### config.mk
export PLATFORM = asap7
export DESIGN_NAME = alu_seq
export DESIGN_NICKNAME = d
export VERILOG_FILES = /design/src/rtl/alu_pkg.sv /design/src/rtl/alu_divu.sv /design/src/rtl/alu_seq.sv
export SDC_FILE = /design/constraint.sdc
export NUM_CORES = 1
export LEC_CHECK = 0
export BUFFER_PORTS_ARGS = -buffer_cell BUFx2_ASAP7_75t_R
export CAP_MARGIN = 20
export CORE_MARGIN = 1.5
export CORE_UTILIZATION = 50
export CORNER = BC
export CTS_BUF_LIST = BUFx4_ASAP7_75t_R BUFx8_ASAP7_75t_R BUFx16f_ASAP7_75t_R
export DETAILED_ROUTE_END_ITERATION = 8
export PLACE_DENSITY = 0.75
export REMOVE_ABC_BUFFERS = 1
export SLEW_MARGIN = 0
export SYNTH_ARGS = -nofsm -noshare
export SYNTH_HDL_FRONTEND = slang
export SYNTH_HIERARCHICAL = 1
export SYNTH_MINIMUM_KEEP_SIZE = 0
export SYNTH_SLANG_ARGS = --single-unit
### constraint.sdc
# times in ps, capacitances in fF
create_clock -name clk -period 680 [get_ports clk]
set_input_delay 68 -clock clk [delete_from_list [all_inputs] [get_ports clk]]
set_output_delay 68 -clock clk [all_outputs]
set_load 5 [all_outputs]
### src/rtl/alu_pkg.sv
// Shared definitions for the sequential ALU.
//   - 5-bit opcode encoding used by alu_seq
//   - bit positions of the {Z,N,C,O} flag vector
//   - FSM state enumeration of alu_seq
// Opcodes 0x15..0x1F are unassigned and behave like NOP.
package alu_pkg;

  // Single-cycle operations (complete in EXEC)
  localparam logic [4:0] OP_NOP    = 5'h00;
  localparam logic [4:0] OP_ADD    = 5'h01;
  localparam logic [4:0] OP_SUB    = 5'h02;
  localparam logic [4:0] OP_AND    = 5'h03;
  localparam logic [4:0] OP_OR     = 5'h04;
  localparam logic [4:0] OP_XOR    = 5'h05;
  localparam logic [4:0] OP_NOT    = 5'h06;
  localparam logic [4:0] OP_INC    = 5'h07;
  localparam logic [4:0] OP_DEC    = 5'h08;
  localparam logic [4:0] OP_LSL    = 5'h09;  // logical shift left
  localparam logic [4:0] OP_LSR    = 5'h0A;  // logical shift right
  localparam logic [4:0] OP_RSL    = 5'h0B;  // rotate left
  localparam logic [4:0] OP_RSR    = 5'h0C;  // rotate right
  localparam logic [4:0] OP_MODULE = 5'h0D;  // magnitude |A| (two's complement)
  localparam logic [4:0] OP_CMP    = 5'h0E;
  localparam logic [4:0] OP_TST    = 5'h0F;

  // Iterative / special operations
  localparam logic [4:0] OP_MUL    = 5'h10;
  localparam logic [4:0] OP_DIV    = 5'h11;
  localparam logic [4:0] OP_MOD    = 5'h12;
  localparam logic [4:0] OP_LOG2   = 5'h13;
  localparam logic [4:0] OP_FACTRL = 5'h14;

  // Flag vector bit positions: flags = {Z,N,C,O}
  localparam int FLAG_Z = 3;
  localparam int FLAG_N = 2;
  localparam int FLAG_C = 1;
  localparam int FLAG_O = 0;

  typedef enum logic [1:0] {
    ST_IDLE = 2'd0,
    ST_EXEC = 2'd1,
    ST_ITER = 2'd2,
    ST_DONE = 2'd3
  } state_t;

  function automatic logic is_div_op(input logic [4:0] op);
    return (op == OP_DIV) || (op == OP_MOD);
  endfunction

endpackage

### src/rtl/alu_divu.sv
// Iterative unsigned restoring divider, one quotient bit per clock.
// Ports:
//   clk, rst          clock, asynchronous active-high reset
//   start             load dividend/divisor and begin (divisor must be non-zero)
//   dividend, divisor WIDTH-bit unsigned operands
//   done              high during the WIDTH-th (final) step cycle
//   quotient,
//   remainder         result of the step being taken this cycle; final values
//                     are valid while done=1, so the parent can capture them
//                     on the same edge that completes the division
module alu_divu #(
  parameter int WIDTH = 16
) (
  input  logic             clk,
  input  logic             rst,
  input  logic             start,
  input  logic [WIDTH-1:0] dividend,
  input  logic [WIDTH-1:0] divisor,
  output logic             done,
  output logic [WIDTH-1:0] quotient,
  output logic [WIDTH-1:0] remainder
);

  localparam int CW = $clog2(WIDTH + 1);

  logic [WIDTH-1:0] rem_reg;
  logic [WIDTH-1:0] quo_reg;
  logic [WIDTH-1:0] dvs_reg;
  logic [CW-1:0]    cnt_reg;
  logic             run_reg;

  logic [WIDTH:0]   shifted;
  logic [WIDTH:0]   trial;
  logic [WIDTH-1:0] rem_next;
  logic [WIDTH-1:0] quo_next;

  // One restoring step: shift the next dividend bit into the partial
  // remainder and subtract the divisor if it fits.
  always_comb begin
    shifted = {rem_reg, quo_reg[WIDTH-1]};
    trial   = shifted - {1'b0, dvs_reg};
    if (!trial[WIDTH]) begin
      rem_next = trial[WIDTH-1:0];
      quo_next = {quo_reg[WIDTH-2:0], 1'b1};
    end else begin
      rem_next = shifted[WIDTH-1:0];
      quo_next = {quo_reg[WIDTH-2:0], 1'b0};
    end
  end

  assign done      = run_reg && (cnt_reg == CW'(1));
  assign quotient  = quo_next;
  assign remainder = rem_next;

  always_ff @(posedge clk or posedge rst) begin
    if (rst) begin
      rem_reg <= '0;
      quo_reg <= '0;
      dvs_reg <= '0;
      cnt_reg <= '0;
      run_reg <= 1'b0;
    end else if (start) begin
      rem_reg <= '0;
      quo_reg <= dividend;
      dvs_reg <= divisor;
      cnt_reg <= CW'(WIDTH);
      run_reg <= 1'b1;
    end else if (run_reg) begin
      rem_reg <= rem_next;
      quo_reg <= quo_next;
      cnt_reg <= cnt_reg - 1'b1;
      if (cnt_reg == CW'(1)) begin
        run_reg <= 1'b0;
      end
    end
  end

endmodule

### src/rtl/alu_seq.sv
// Sequential ALU with single-cycle and iterative operations.
// Ports:
//   clk, rst   clock, asynchronous active-high reset
//   start      launch request, sampled only in IDLE
//   opcode     operation (see alu_pkg)
//   A, B       WIDTH-bit operands
//   busy       high in EXEC and ITER
//   done       one-cycle pulse in DONE; Result/flags are valid
//   Result     registered result, held between operations
//   flags      {Z,N,C,O}
// Every operation spends one EXEC cycle after acceptance. Single-cycle
// operations finish there; MUL, DIV/MOD (non-zero divisor) and FACTRL
// (valid, non-zero A) use EXEC to load their iteration state and then run
// their ITER cycles. Outputs are decoded from registers only.
module alu_seq
  import alu_pkg::*;
#(
  parameter int WIDTH    = 16,
  parameter int FACT_MAX = 8
) (
  input  logic             clk,
  input  logic             rst,
  input  logic             start,
  input  logic [4:0]       opcode,
  input  logic [WIDTH-1:0] A,
  input  logic [WIDTH-1:0] B,
  output logic             busy,
  output logic             done,
  output logic [WIDTH-1:0] Result,
  output logic [3:0]       flags
);

  localparam int W2    = 2 * WIDTH;
  localparam int MAXV  = (WIDTH > FACT_MAX) ? WIDTH : FACT_MAX;
  localparam int ITW   = $clog2(MAXV + 2);
  localparam logic [31:0] WIDTH_U = 32'(WIDTH);

  state_t           state;
  logic [4:0]       op_code;
  logic [WIDTH-1:0] op_a;
  logic [WIDTH-1:0] op_b;
  logic [WIDTH-1:0] result_reg;
  logic [3:0]       flags_reg;

  logic [W2-1:0]    prod_reg;
  logic [WIDTH-1:0] fact_acc;
  logic [ITW-1:0]   fact_i;
  logic             fact_ovf;
  logic [ITW-1:0]   iter_cnt;

  // Shared single-cycle datapath
  logic [WIDTH:0]   add_sum;
  logic [WIDTH:0]   sub_diff;
  logic             add_ovf;
  logic             sub_ovf;
  logic [31:0]      shamt;
  logic [WIDTH-1:0] log2_idx;
  logic [WIDTH-1:0] exec_val;
  logic             exec_c;
  logic             exec_o;
  logic             exec_upd;
  logic             exec_keep;

  // Iterative datapath
  logic [WIDTH:0]   mul_sum;
  logic [W2-1:0]    prod_next;
  logic [W2-1:0]    fact_full;
  logic             fact_ovf_next;
  logic             fact_bad;

  logic             div_start;
  logic             div_done;
  logic [WIDTH-1:0] div_quo;
  logic [WIDTH-1:0] div_rem;

  function automatic logic [3:0] make_flags(input logic [WIDTH-1:0] v,
                                            input logic c, input logic o);
    logic [3:0] f;
    f         = '0;
    f[FLAG_Z] = (v == '0);
    f[FLAG_N] = v[WIDTH-1];
    f[FLAG_C] = c;
    f[FLAG_O] = o;
    return f;
  endfunction

  assign busy   = (state == ST_EXEC) || (state == ST_ITER);
  assign done   = (state == ST_DONE);
  assign Result = result_reg;
  assign flags  = flags_reg;

  // C is the WIDTH+1 bit of the sum; for SUB it is the borrow (A < B unsigned).
  assign add_sum  = {1'b0, op_a} + {1'b0, op_b};
  assign sub_diff = {1'b0, op_a} - {1'b0, op_b};
  assign add_ovf  = (op_a[WIDTH-1] == op_b[WIDTH-1]) &&
                    (add_sum[WIDTH-1] != op_a[WIDTH-1]);
  assign sub_ovf  = (op_a[WIDTH-1] != op_b[WIDTH-1]) &&
                    (sub_diff[WIDTH-1] != op_a[WIDTH-1]);
  assign shamt    = 32'(op_b) % WIDTH_U;

  always_comb begin
    log2_idx = '0;
    for (int i = 0; i < WIDTH; i++) begin
      if (op_a[i]) begin
        log2_idx = WIDTH'(i);
      end
    end
  end

  always_comb begin
    exec_val  = '0;
    exec_c    = 1'b0;
    exec_o    = 1'b0;
    exec_upd  = 1'b1;
    exec_keep = 1'b0;
    case (op_code)
      OP_ADD: begin
        exec_val = add_sum[WIDTH-1:0];
        exec_c   = add_sum[WIDTH];
        exec_o   = add_ovf;
      end
      OP_SUB: begin
        exec_val = sub_diff[WIDTH-1:0];
        exec_c   = sub_diff[WIDTH];
        exec_o   = sub_ovf;
      end
      OP_CMP: begin
        exec_val  = sub_diff[WIDTH-1:0];
        exec_c    = sub_diff[WIDTH];
        exec_o    = sub_ovf;
        exec_keep = 1'b1;
      end
      OP_TST: begin
        exec_val  = op_a & op_b;
        exec_keep = 1'b1;
      end
      OP_AND:    exec_val = op_a & op_b;
      OP_OR:     exec_val = op_a | op_b;
      OP_XOR:    exec_val = op_a ^ op_b;
      OP_NOT:    exec_val = ~op_a;
      OP_INC:    exec_val = op_a + 1'b1;
      OP_DEC:    exec_val = op_a - 1'b1;
      OP_LSL:    exec_val = op_a << shamt;
      OP_LSR:    exec_val = op_a >> shamt;
      // With shamt = 0 the complementary shift is by WIDTH and yields 0.
      OP_RSL:    exec_val = (op_a << shamt) | (op_a >> (WIDTH_U - shamt));
      OP_RSR:    exec_val = (op_a >> shamt) | (op_a << (WIDTH_U - shamt));
      OP_MODULE: exec_val = op_a[WIDTH-1] ? (~op_a + 1'b1) : op_a;
      OP_LOG2: begin
        if ((op_a == '0) || op_a[WIDTH-1]) begin
          exec_val = '1;
          exec_o   = 1'b1;
        end else begin
          exec_val = log2_idx;
        end
      end
      default:   exec_upd = 1'b0;  // NOP and unassigned opcodes
    endcase
  end

  // Shift-add multiply: low half holds the remaining multiplier bits, high
  // half accumulates; each step adds the multiplicand and shifts right.
  assign mul_sum   = {1'b0, prod_reg[W2-1:WIDTH]} +
                     (prod_reg[0] ? {1'b0, op_a} : '0);
  assign prod_next = {mul_sum, prod_reg[WIDTH-1:1]};

  assign fact_full     = W2'(fact_acc) * W2'(fact_i);
  assign fact_ovf_next = fact_ovf | (|fact_full[W2-1:WIDTH]);
  assign fact_bad      = op_a[WIDTH-1] || (32'(op_a) > 32'(FACT_MAX));

  assign div_start = (state == ST_EXEC) && is_div_op(op_code) && (op_b != '0);

  alu_divu #(
    .WIDTH(WIDTH)
  ) u_divu (
    .clk      (clk),
    .rst      (rst),
    .start    (div_start),
    .dividend (op_a),
    .divisor  (op_b),
    .done     (div_done),
    .quotient (div_quo),
    .remainder(div_rem)
  );

  always_ff @(posedge clk or posedge rst) begin
    if (rst) begin
      state      <= ST_IDLE;
      op_code    <= '0;
      op_a       <= '0;
      op_b       <= '0;
      result_reg <= '0;
      flags_reg  <= '0;
      prod_reg   <= '0;
      fact_acc   <= '0;
      fact_i     <= '0;
      fact_ovf   <= 1'b0;
      iter_cnt   <= '0;
    end else begin
      case (state)
        ST_IDLE: begin
          if (start) begin
            op_code <= opcode;
            op_a    <= A;
            op_b    <= B;
            state   <= ST_EXEC;
          end
        end

        ST_EXEC: begin
          case (op_code)
            OP_MUL: begin
              prod_reg <= {{WIDTH{1'b0}}, op_b};
              iter_cnt <= ITW'(WIDTH);
              state    <= ST_ITER;
            end
            OP_DIV, OP_MOD: begin
              if (op_b == '0) begin
                result_reg <= '1;
                flags_reg  <= make_flags('1, 1'b0, 1'b1);
                state      <= ST_DONE;
              end else begin
                state <= ST_ITER;  // divider loads on this edge
              end
            end
            OP_FACTRL: begin
              if (fact_bad) begin
                result_reg <= '1;
                flags_reg  <= make_flags('1, 1'b0, 1'b1);
                state      <= ST_DONE;
              end else if (op_a == '0) begin
                result_reg <= WIDTH'(1);
                flags_reg  <= make_flags(WIDTH'(1), 1'b0, 1'b0);
                state      <= ST_DONE;
              end else begin
                fact_acc <= WIDTH'(1);
                fact_i   <= ITW'(1);
                fact_ovf <= 1'b0;
                iter_cnt <= ITW'(op_a);
                state    <= ST_ITER;
              end
            end
            default: begin
              if (exec_upd) begin
                if (!exec_keep) begin
                  result_reg <= exec_val;
                end
                flags_reg <= make_flags(exec_val, exec_c, exec_o);
              end
              state <= ST_DONE;
            end
          endcase
        end

        ST_ITER: begin
          case (op_code)
            OP_MUL: begin
              prod_reg <= prod_next;
              iter_cnt <= iter_cnt - 1'b1;
              if (iter_cnt == ITW'(1)) begin
                result_reg <= prod_next[WIDTH-1:0];
                flags_reg  <= make_flags(prod_next[WIDTH-1:0], 1'b0,
                                         |prod_next[W2-1:WIDTH]);
                state      <= ST_DONE;
              end
            end
            OP_DIV, OP_MOD: begin
              if (div_done) begin
                if (op_code == OP_DIV) begin
                  result_reg <= div_quo;
                  flags_reg  <= make_flags(div_quo, 1'b0, 1'b0);
                end else begin
                  result_reg <= div_rem;
                  flags_reg  <= make_flags(div_rem, 1'b0, 1'b0);
                end
                state <= ST_DONE;
              end
            end
            OP_FACTRL: begin
              fact_acc <= fact_full[WIDTH-1:0];
              fact_ovf <= fact_ovf_next;
              fact_i   <= fact_i + 1'b1;
              iter_cnt <= iter_cnt - 1'b1;
              if (iter_cnt == ITW'(1)) begin
                result_reg <= fact_full[WIDTH-1:0];
                flags_reg  <= make_flags(fact_full[WIDTH-1:0], 1'b0,
                                         fact_ovf_next);
                state      <= ST_DONE;
              end
            end
            default: state <= ST_DONE;
          endcase
        end

        ST_DONE: state <= ST_IDLE;

        default: state <= ST_IDLE;
      endcase
    end
  end

endmodule

==> results.yml, run 1 <==
outcome:
  status: "finished clean"
clock_network:
  clk_pin_slew_ps: 14
  cts_max_path_buffers: 2
  cts_tree: "done"
  cts_root_buf: "BUFx8"
  cts_resized: 0
  postCtsSetupBuffers: 0
  ctsHoldBuffers: 0
  cts_htree_levels: 4
  clk_latency_ps: 69
  cts_inserted_buffers: 17
  cts_sinks: 172
synthesis:
  synthTopCellsByCount: "INVx1 (242), AO21x1 (226), BUFx2 (212)"
  netlist_area_sq_um: 307.9
  synth_area_leaders: "DFFASRHQNx1 (21%), AO21x1 (6.4%), XNOR2x2 (6.2%)"
  yosysWarnings: 33
  ys_types: 53
  async_flop_share_pct: 100.0
  syn_avg_cell_area_sq_um: 0.1194
  syn_inst: 2578
  yosysMostFrequentCell: "INVx1"
  ys_ff_latch: 172
  synth_ff_type: "DFFASRHQNx1"
  synth_top_area_share_pct: 21.17
  yosysTopAreaCell: "DFFASRHQNx1"
  ys_seq_area_share_pct: 21.17
setup_path:
  path_depth: 24
  path_common_cell: "OA21x2"
  crit_chain: "BUFx3, NOR2x1, FAx1, OA21x2, OA21x2, OA21x2, AO221x1, AO222x2, AO22x1, AND3x1, OR2x2, AO21x1, AO21x1, OA21x2, FAx1, FAx1, NAND2x1, OR4x1, OR4x1, OR4x1, OR5x1, AO22x1, AO21x1, OA31x2"
  crit_fanout: 31
  critPathArrivalTime_ps: 699
  rr_worst_depth: 24
  setup.worst_path.start_class: "flop"
  cp_num_buf_inv: 1
  cp_slowest_cell: "FAx1"
  cp-end-kind: "flop"
  slowest_delay_ps: 68
  cpLargestDelayFamily: "compound AO/OA/AOI/OAI gates"
  required_ps: 735
  path_class: "reg -> reg"
worst_hold_path:
  hold_depth: 2
  hold_path.class: "in -> reg"
final_layout:
  drive_gt1_share_pct: 32.84
  multi_input_area_sq_um: 212.9
  largest_reg_flops: 32
  layoutNonFillerInstCount: 2819
  seq_area_sq_um: 65.20
  fillCellCount: 3010
  n_antenna_cell: 0
  nNetsFinal: 2718
  syn_to_final_growth_pct: 3.475
power:
  ir_worst_vdd_mv: 5.688
  p_leak_nw: 195.5
  power.density_nw_per_um2: 16110
  total_power_mw: 5.133
sta:
  hold_viol: 0
  clock_skew_ps: 13.31
  finalSetupViolCount: 0
  final.setup.tns_ps: 0
  slew_headroom_pct: 10.26
  fin_crit_ps: 643.1
  drv_slew: 0
  rsz0062_at_grt: "false"
  fmax_ghz: 1.555
  tightest_slew_ps: 287.2
  period_share_pct: 94.57
detailed_routing:
  ant_nets: 0
  routedLengthm2_um: 2646
  wl_m4_um: 1407
  drt-initial-drc-count: 882
  vias: 25560
  routed_wl_um: 8254
  drt-vias-per-instance: 9.067
  route.m3.wl_um: 3915
  wire_per_inst_um: 2.928
  drc: 0
  firstDrtPassIters: 4
global_route:
  first_global_vias: 21770
  grt_pass1_wl_um: 12300
  grtUsageTotal_pct: 12.51
  grt_start_max_net_pins: 101
  overflow: 0
floorplanning:
  pin_count: 62
  dieWidth_um: 27.82
  dieArea_sq_um: 773.7
  core_area_sq_um: 609.0
  fp-row-count: 91
  initial_utilization_pct: 50.56
  die_h_um: 27.82
placed_design:
  port-buffer-count: 61
  gp_congestion: 0.6823
  hpwl_um: 6124
  post-place-cells: 2786
run:
  max_cap_viol_count: 0
[power breakdown]
part | switching [mW] | total, mW | internal, mW | leakage (nW)
combinational | 1.95 | 3.89 | 1.95 | 169
clock | 0.184 | 0.444 | 0.259 | 6.78
sequential | 0.255 | 0.796 | 0.541 | 19.5
total | 2.39 | 5.13 | 2.75 | 196
[cells in the final DEF, fill, tap and decap left out, types with 36 or more instances in the layout]
cell type / count
AND3x1: 91
TIEHIx1: 172
XNOR2x2: 119
BUFx2: 61
OAI21x1: 44
OR3x1: 86
AND2x2: 124
OA21x2: 141
NAND2x1: 189
OA211x2: 158
FAx1: 54
OR4x1: 49
MAJx2: 40
OR2x2: 58
INVx1: 241
XOR2x2: 36
NOR2x1: 156
DFFASRHQNx1: 172
AND4x1: 50
AO21x1: 226
[stage by stage]
stage	cell area (sq um)	hold slack (ps)	setup slack (ps)	utilization, %
6_report	318.6	12.89	36.90	52.32
5_1_grt	318.6	10.16	24.08	52.32
4_1_cts	318.3	6.118	39.80	52.27
3_5_place_dp	310.1	38.36	52.10	50.91
3_3_place_gp	310.1	37.75	67.95	50.91
2_1_floorplan	296.6	35.85	22.63	-
[metal layers]
layer,up-vias,share of wire (%),GRT usage (%)
M1,8865,-,-
M2,13770,32,29.63
M5,16,3.3,2.657
M3,2612,47,24.72
M6,2,0.085,0
M7,-,0.012,0
M4,297,17,4.135
[kinds of logic (layout without fill, tap and decap cells)]
kind of cell / after synthesis / count (layout) / share of synthesized area [%]
AO/OA/AOI/OAI: 802 / 802 / 29.94
XOR/XNOR: 161 / 161 / 8.414
adder cells (fa/ha/maj): 94 / 94 / 5.284
buffers and inverters: 491 / 380 / 9.654
flip-flops: 172 / 172 / 21.17
other: 2 / 172 / 0.02841
AND/OR/NAND/NOR: 856 / 856 / 25.51
[final cells by class]
cell class,count,area share (%)
clock inverter,11,0.7504
timing repair buffer,101,2.659
tie,172,2.361
clock buffer,21,1.839
sequential,172,20.46
inverter,247,3.436
multi-input combinational,1913,66.83
tap,182,1.666
[final timing paths]
| kind | from | to | slack (ps) |
|---|---|---|---|
| setup / recovery | prod_reg[0] | flags[0] | 37 |
| hold / removal | B[2] | op_b[2] | 13 |
| min in group asynchronous | rst | Result[4] | 17 |
| max in group asynchronous | rst | op_b[15] | 523 |
| setup reg to reg | prod_reg[0] | flags[0] | 37 |
| hold reg to reg | fact_ovf | fact_ovf | 38 |
No activity file was read; power rests on OpenSTA's default activity.
==> run 2, diff against run 1 <==
--- a/config.mk
+++ b/config.mk
@@ -17,6 +17,4 @@
 export SLEW_MARGIN = 0
 export SYNTH_ARGS = -nofsm -noshare
 export SYNTH_HDL_FRONTEND = slang
-export SYNTH_HIERARCHICAL = 1
-export SYNTH_MINIMUM_KEEP_SIZE = 0
 export SYNTH_SLANG_ARGS = --single-unit
==> run 2 against run 1 <==
Clock skew down 1.3 ps; cell count down 0.74%; sequential share of layout area up 0.11 points; global-route usage up 0.38 points; die area down 0.70%; register-to-register slack better by 16 ps; hold slack worse by 0.26 ps; largest cell class unchanged; largest power group unchanged; highest routed layer unchanged.
==> results.yml, run 2 <==
detailed_routing:
  drc: 0
  firstDrtPassIters: 4
  ant_nets: 0
  wire_per_inst_um: 3.033
  drt-vias-per-instance: 9.221
  vias: 25800
  drt-initial-drc-count: 1004
  routed_wl_um: 8486
floorplanning:
  die_h_um: 27.72
  dieWidth_um: 27.72
  initial_utilization_pct: 50.39
  dieArea_sq_um: 768.3
  fp-row-count: 91
  pin_count: 62
  core_area_sq_um: 606.3
setup_path:
  crit_fanout: 5
  startpoint: "prod_reg[16]"
  path_common_cell: "OA21x2"
  setup.worst_path.start_class: "flop"
  cp-end-kind: "flop"
  path_class: "reg -> reg"
  cp_slowest_cell: "DFFASRHQNx1"
  required_ps: 737
  rr_startpoint: "prod_reg[16]"
  slowest_delay_ps: 50
  critPathArrivalTime_ps: 684
clock_network:
  clk_pin_slew_ps: 14
  postCtsSetupBuffers: 0
  cts_root_buf: "BUFx8"
  clk_latency_ps: 69
  ctsHoldBuffers: 0
  cts_sinks: 172
  cts_resized: 0
  cts_tree: "done"
  cts_inserted_buffers: 17
  cts_max_path_buffers: 2
  cts_htree_levels: 4
sta:
  fin_crit_ps: 627.0
  hold_viol: 0
  slew_headroom_pct: 23.52
  clock_skew_ps: 11.98
  period_share_pct: 92.21
  finalSetupViolCount: 0
  final.setup.tns_ps: 0
  tightest_slew_ps: 244.7
  fmax_ghz: 1.595
  rsz0062_at_grt: "false"
  drv_slew: 0
run:
  max_cap_viol_count: 0
outcome:
  status: "finished clean"
synthesis:
  synthTopCellsByCount: "INVx1 (233), BUFx2 (215), AO21x1 (201)"
  yosysMostFrequentCell: "INVx1"
  synth_top_area_share_pct: 21.34
  yosysTopAreaCell: "DFFASRHQNx1"
  ys_seq_area_share_pct: 21.34
  ys_ff_latch: 172
  syn_inst: 2546
  yosysWarnings: 1
  netlist_area_sq_um: 305.5
  async_flop_share_pct: 100.0
  synth_ff_type: "DFFASRHQNx1"
  syn_avg_cell_area_sq_um: 0.1200
  ys_types: 49
  synth_area_leaders: "DFFASRHQNx1 (21%), XNOR2x2 (7.1%), OA211x2 (6.8%)"
final_layout:
  drive_gt1_share_pct: 36.28
  largest_reg_flops: 32
  final_common_cell: "INVx1"
  syn_to_final_growth_pct: 3.756
  fillCellCount: 3087
  seq_area_sq_um: 65.20
  layout_common_cells: "INVx1 (232), AO21x1 (201), OA21x2 (193), OA211x2 (178)"
  layoutNonFillerInstCount: 2798
  n_antenna_cell: 0
  nNetsFinal: 2698
  multi_input_area_sq_um: 212.3
power:
  ir_worst_vdd_mv: 4.931
  switching_share_pct: 46.67
  internal_power_mw: 2.659
  p_comb_share_pct: 75.7
  power_switching_mw: 2.326
  p_leak_nw: 197.9
  power.density_nw_per_um2: 15730
  pwr-share-clk_pct: 8.7
  seqPwrFrac_pct: 15.6
global_route:
  grtUsageTotal_pct: 12.88
  grt_pass1_wl_um: 12520
  grt_start_max_net_pins: 102
  first_global_vias: 21720
  overflow: 0
placed_design:
  gp_congestion: 0.6672
  hpwl_um: 6205
  post-place-cells: 2766
  port-buffer-count: 61
worst_hold_path:
  hp-start: "B[1]"
  hold_path.class: "in -> reg"
-- run 2: critical path, delay by kind of cell (launching register included) --
kind,cells,cell delay (ps)
DFF,1,50
buffers and inverters,3,37
AOI/OAI and AO/OA,18,331
adders and majority gates,3,82
and+or+nand+nor,5,114
-- run 2: worst paths after layout --
path,cells after the start,slack [ps],endpoint
max,29,53,flags[0]
min,2,13,op_b[1]
max reg2reg,29,53,flags[0]
min reg2reg,1,39,Result[1]
max in group asynchronous,3,538,op_b[6]
min in group asynchronous,2,21,Result[5]
-- run 2: cells by family after synthesis --
group	after synthesis	share of synthesized area, %
AOI/OAI and AO/OA	847	31.93
and+or+nand+nor	800	23.80
buffers and inverters	472	9.172
DFF	172	21.34
xor gates and xnor gates	158	8.304
adders and majority gates	96	5.436
other	1	0.01432
-- run 2: cell type report --
type                            count  share of cell area [%]
Multi-Input combinational cell   1901                   66.96
Sequential cell                   172                   20.57
Inverter                          237                   3.298
Timing Repair Buffer              102                   2.700
Tie cell                          172                   2.373
Clock buffer                       20                   1.771
Tap cell                          182                   1.674
Clock inverter                     12                  0.6531
-- run 2: per-stage QoR --
step           power (mW)  setup slack, ps  hold slack (ps)  cell area, sq um  utilization (%)
2_1_floorplan       3.955           -25.01            36.85             295.4                -
3_3_place_gp        4.435            68.20            38.56             308.7            50.91
3_5_place_dp        4.470            63.83            38.94             309.3            51.01
4_1_cts             4.909            55.18            13.62             317.0            52.28
5_1_grt             5.089            33.96            7.969             317.0            52.28
6_report            4.985            52.97            12.63             317.0            52.28
-- run 2: power by group through the flow --
stage | registers, mW | clock network, mW | logic [mW]
2_1_floorplan | 0.917 | 0 | 3.04
3_3_place_gp | 0.774 | 0 | 3.66
3_5_place_dp | 0.777 | 0 | 3.69
4_1_cts | 0.770 | 0.438 | 3.70
5_1_grt | 0.784 | 0.451 | 3.85
6_report | 0.776 | 0.434 | 3.77
-- run 2: metal layers --
| layer | share of wire (%) | wire length [um] | global-route usage [%] | vias up |
|---|---|---|---|---|
| M7 | 0.024 | 2 | 0.04372 | - |
| M6 | 0.18 | 15 | 0.07213 | 2 |
| M2 | 31 | 2634 | 29.48 | 13970 |
| M5 | 3.3 | 281 | 3.101 | 19 |
| M1 | - | - | - | 8833 |
| M4 | 17 | 1431 | 4.350 | 295 |
| M3 | 49 | 4121 | 25.85 | 2686 |
==> run 3, diff against run 2 <==
--- a/config.mk
+++ b/config.mk
@@ -10,10 +10,9 @@
 export CORE_MARGIN = 1.5
 export CORE_UTILIZATION = 50
 export CORNER = BC
-export CTS_BUF_LIST = BUFx4_ASAP7_75t_R BUFx8_ASAP7_75t_R BUFx16f_ASAP7_75t_R
+export CTS_BUF_LIST = BUFx2_ASAP7_75t_R BUFx4_ASAP7_75t_R BUFx8_ASAP7_75t_R
 export DETAILED_ROUTE_END_ITERATION = 8
 export PLACE_DENSITY = 0.75
-export REMOVE_ABC_BUFFERS = 1
 export SLEW_MARGIN = 0
 export SYNTH_ARGS = -nofsm -noshare
 export SYNTH_HDL_FRONTEND = slang
==> run 3 against run 2 <==
Register-to-register slack about the same; sequential cell count unchanged; sequential power increased by 0.6%; fmax about the same; clock power decreased by 27%; cell count about the same; power decreased by 2.3%; via count decreased by 0.27%; routed wire length increased by 0.53%; non-clock buffer count decreased by 2.
==> results.yml, run 3 (same netlist as run 2, synthesis figures left out) <==
outcome:
  status: "finished clean"
detailed_routing:
  drt-initial-drc-count: 909
  wire_per_inst_um: 3.051
  routed_wl_um: 8531
  vias: 25730
  firstDrtPassIters: 5
  drc: 0
  ant_nets: 0
  drt-vias-per-instance: 9.202
sta:
  drv_slew: 0
  slew_headroom_pct: 25.00
  finalSetupViolCount: 0
  rsz0062_at_grt: "false"
  final.setup.tns_ps: 0
  hold_viol: 0
  tightest_slew_ps: 240.0
  clock_skew_ps: 7.021
  period_share_pct: 92.30
  fmax_ghz: 1.593
  fin_crit_ps: 627.6
placed_design:
  hpwl_um: 6355
  port-buffer-count: 61
  gp_congestion: 0.6662
floorplanning:
  core_area_sq_um: 606.3
  dieWidth_um: 27.72
  pin_count: 62
  fp-row-count: 91
  dieArea_sq_um: 768.3
  die_h_um: 27.72
  initial_utilization_pct: 50.39
setup_path:
  cp-end-kind: "flop"
  required_ps: 728
  path_common_cell: "OA21x2"
  setup.worst_path.start_class: "flop"
  cp_num_buf_inv: 3
  cpLargestDelayFamily: "compound AO/OA/AOI/OAI gates"
  path_class: "reg -> reg"
  critPathArrivalTime_ps: 675
  crit_fanout: 5
  slowest_delay_ps: 51
  cp_slowest_cell: "DFFASRHQNx1"
power:
  power.density_nw_per_um2: 15430
  p_leak_nw: 194.7
  total_power_mw: 4.870
  ir_worst_vdd_mv: 4.655
final_layout:
  layout_common_cells: "INVx1 (232), AO21x1 (201), OA21x2 (193), OA211x2 (178)"
  drive_gt1_share_pct: 36.23
  nNetsFinal: 2696
  n_antenna_cell: 0
  fillCellCount: 3105
  multi_input_area_sq_um: 212.3
  seq_area_sq_um: 65.20
  largest_reg_flops: 32
  final_common_cell: "INVx1"
  syn_to_final_growth_pct: 3.331
clock_network:
  cts_root_buf: "BUFx8"
  ctsHoldBuffers: 0
  cts_inserted_buffers: 17
  cts_sinks: 172
  cts_htree_levels: 4
  cts_resized: 0
  clk_latency_ps: 56
  clk_pin_slew_ps: 17
  cts_tree: "done"
  cts_max_path_buffers: 2
  postCtsSetupBuffers: 0
global_route:
  grt_start_max_net_pins: 102
  grtUsageTotal_pct: 12.91
  first_global_vias: 22080
  grt_pass1_wl_um: 12580
  overflow: 0
run:
  max_cap_viol_count: 0
worst_hold_path:
  hold_path.class: "in -> reg"
==> run 3: per-stage QoR <==
stage | utilization (%) | cells | worst slack [ps] | cell area [sq um] | hold WS, ps
final | 52.06 | 2796 | 52.36 | 315.7 | 24.00
after global routing | 52.06 | 2796 | 35.82 | 315.7 | 19.80
after CTS | 52.06 | 2796 | 52.28 | 315.7 | 17.06
after detailed placement | 50.94 | 2764 | 61.30 | 308.9 | 38.83
after global placement | 50.89 | 2763 | 68.22 | 308.6 | 38.37
after floorplan | - | 2717 | 26.99 | 313.0 | 36.85
==> run 3: cell type report <==
| type | count | area share [%] |
|---|---|---|
| clock buffer | 17 | 0.9422 |
| clock inverter | 15 | 1.210 |
| inverter | 237 | 3.311 |
| multi-input combinational | 1901 | 67.24 |
| sequential | 172 | 20.65 |
| tap | 182 | 1.681 |
| tie | 172 | 2.383 |
| timing repair buffer | 100 | 2.582 |
==> run 3: path summary, 6_finish.rpt <==
check,cells past startpoint,startpoint,slack (ps),endpoint
worst max-delay path,29,prod_reg[16],52,flags[0]
worst min-delay path,2,B[2],24,op_b[2]
max in group asynchronous,4,rst,507,op_b[13]
min in group asynchronous,2,rst,36,Result[11]
worst min register to register,1,prod_reg[26],39,prod_reg[26]
worst max register to register,29,prod_reg[16],52,flags[0]
==> run 3: power by group <==
part | total (mW) | internal [mW] | switching (mW) | leakage, nW
Clock | 0.318 | 0.137 | 0.181 | 4.23
Combinational | 3.77 | 1.87 | 1.90 | 171
Sequential | 0.781 | 0.539 | 0.242 | 19.4
==> run 3: layer usage <==
layer / GRT usage [%] / routed length (um)
M2: 28.99 / 2660
M3: 25.69 / 4113
M4: 4.841 / 1402
M5: 3.517 / 342
M6: 0.02404 / 3
M7: 0.09472 / 7
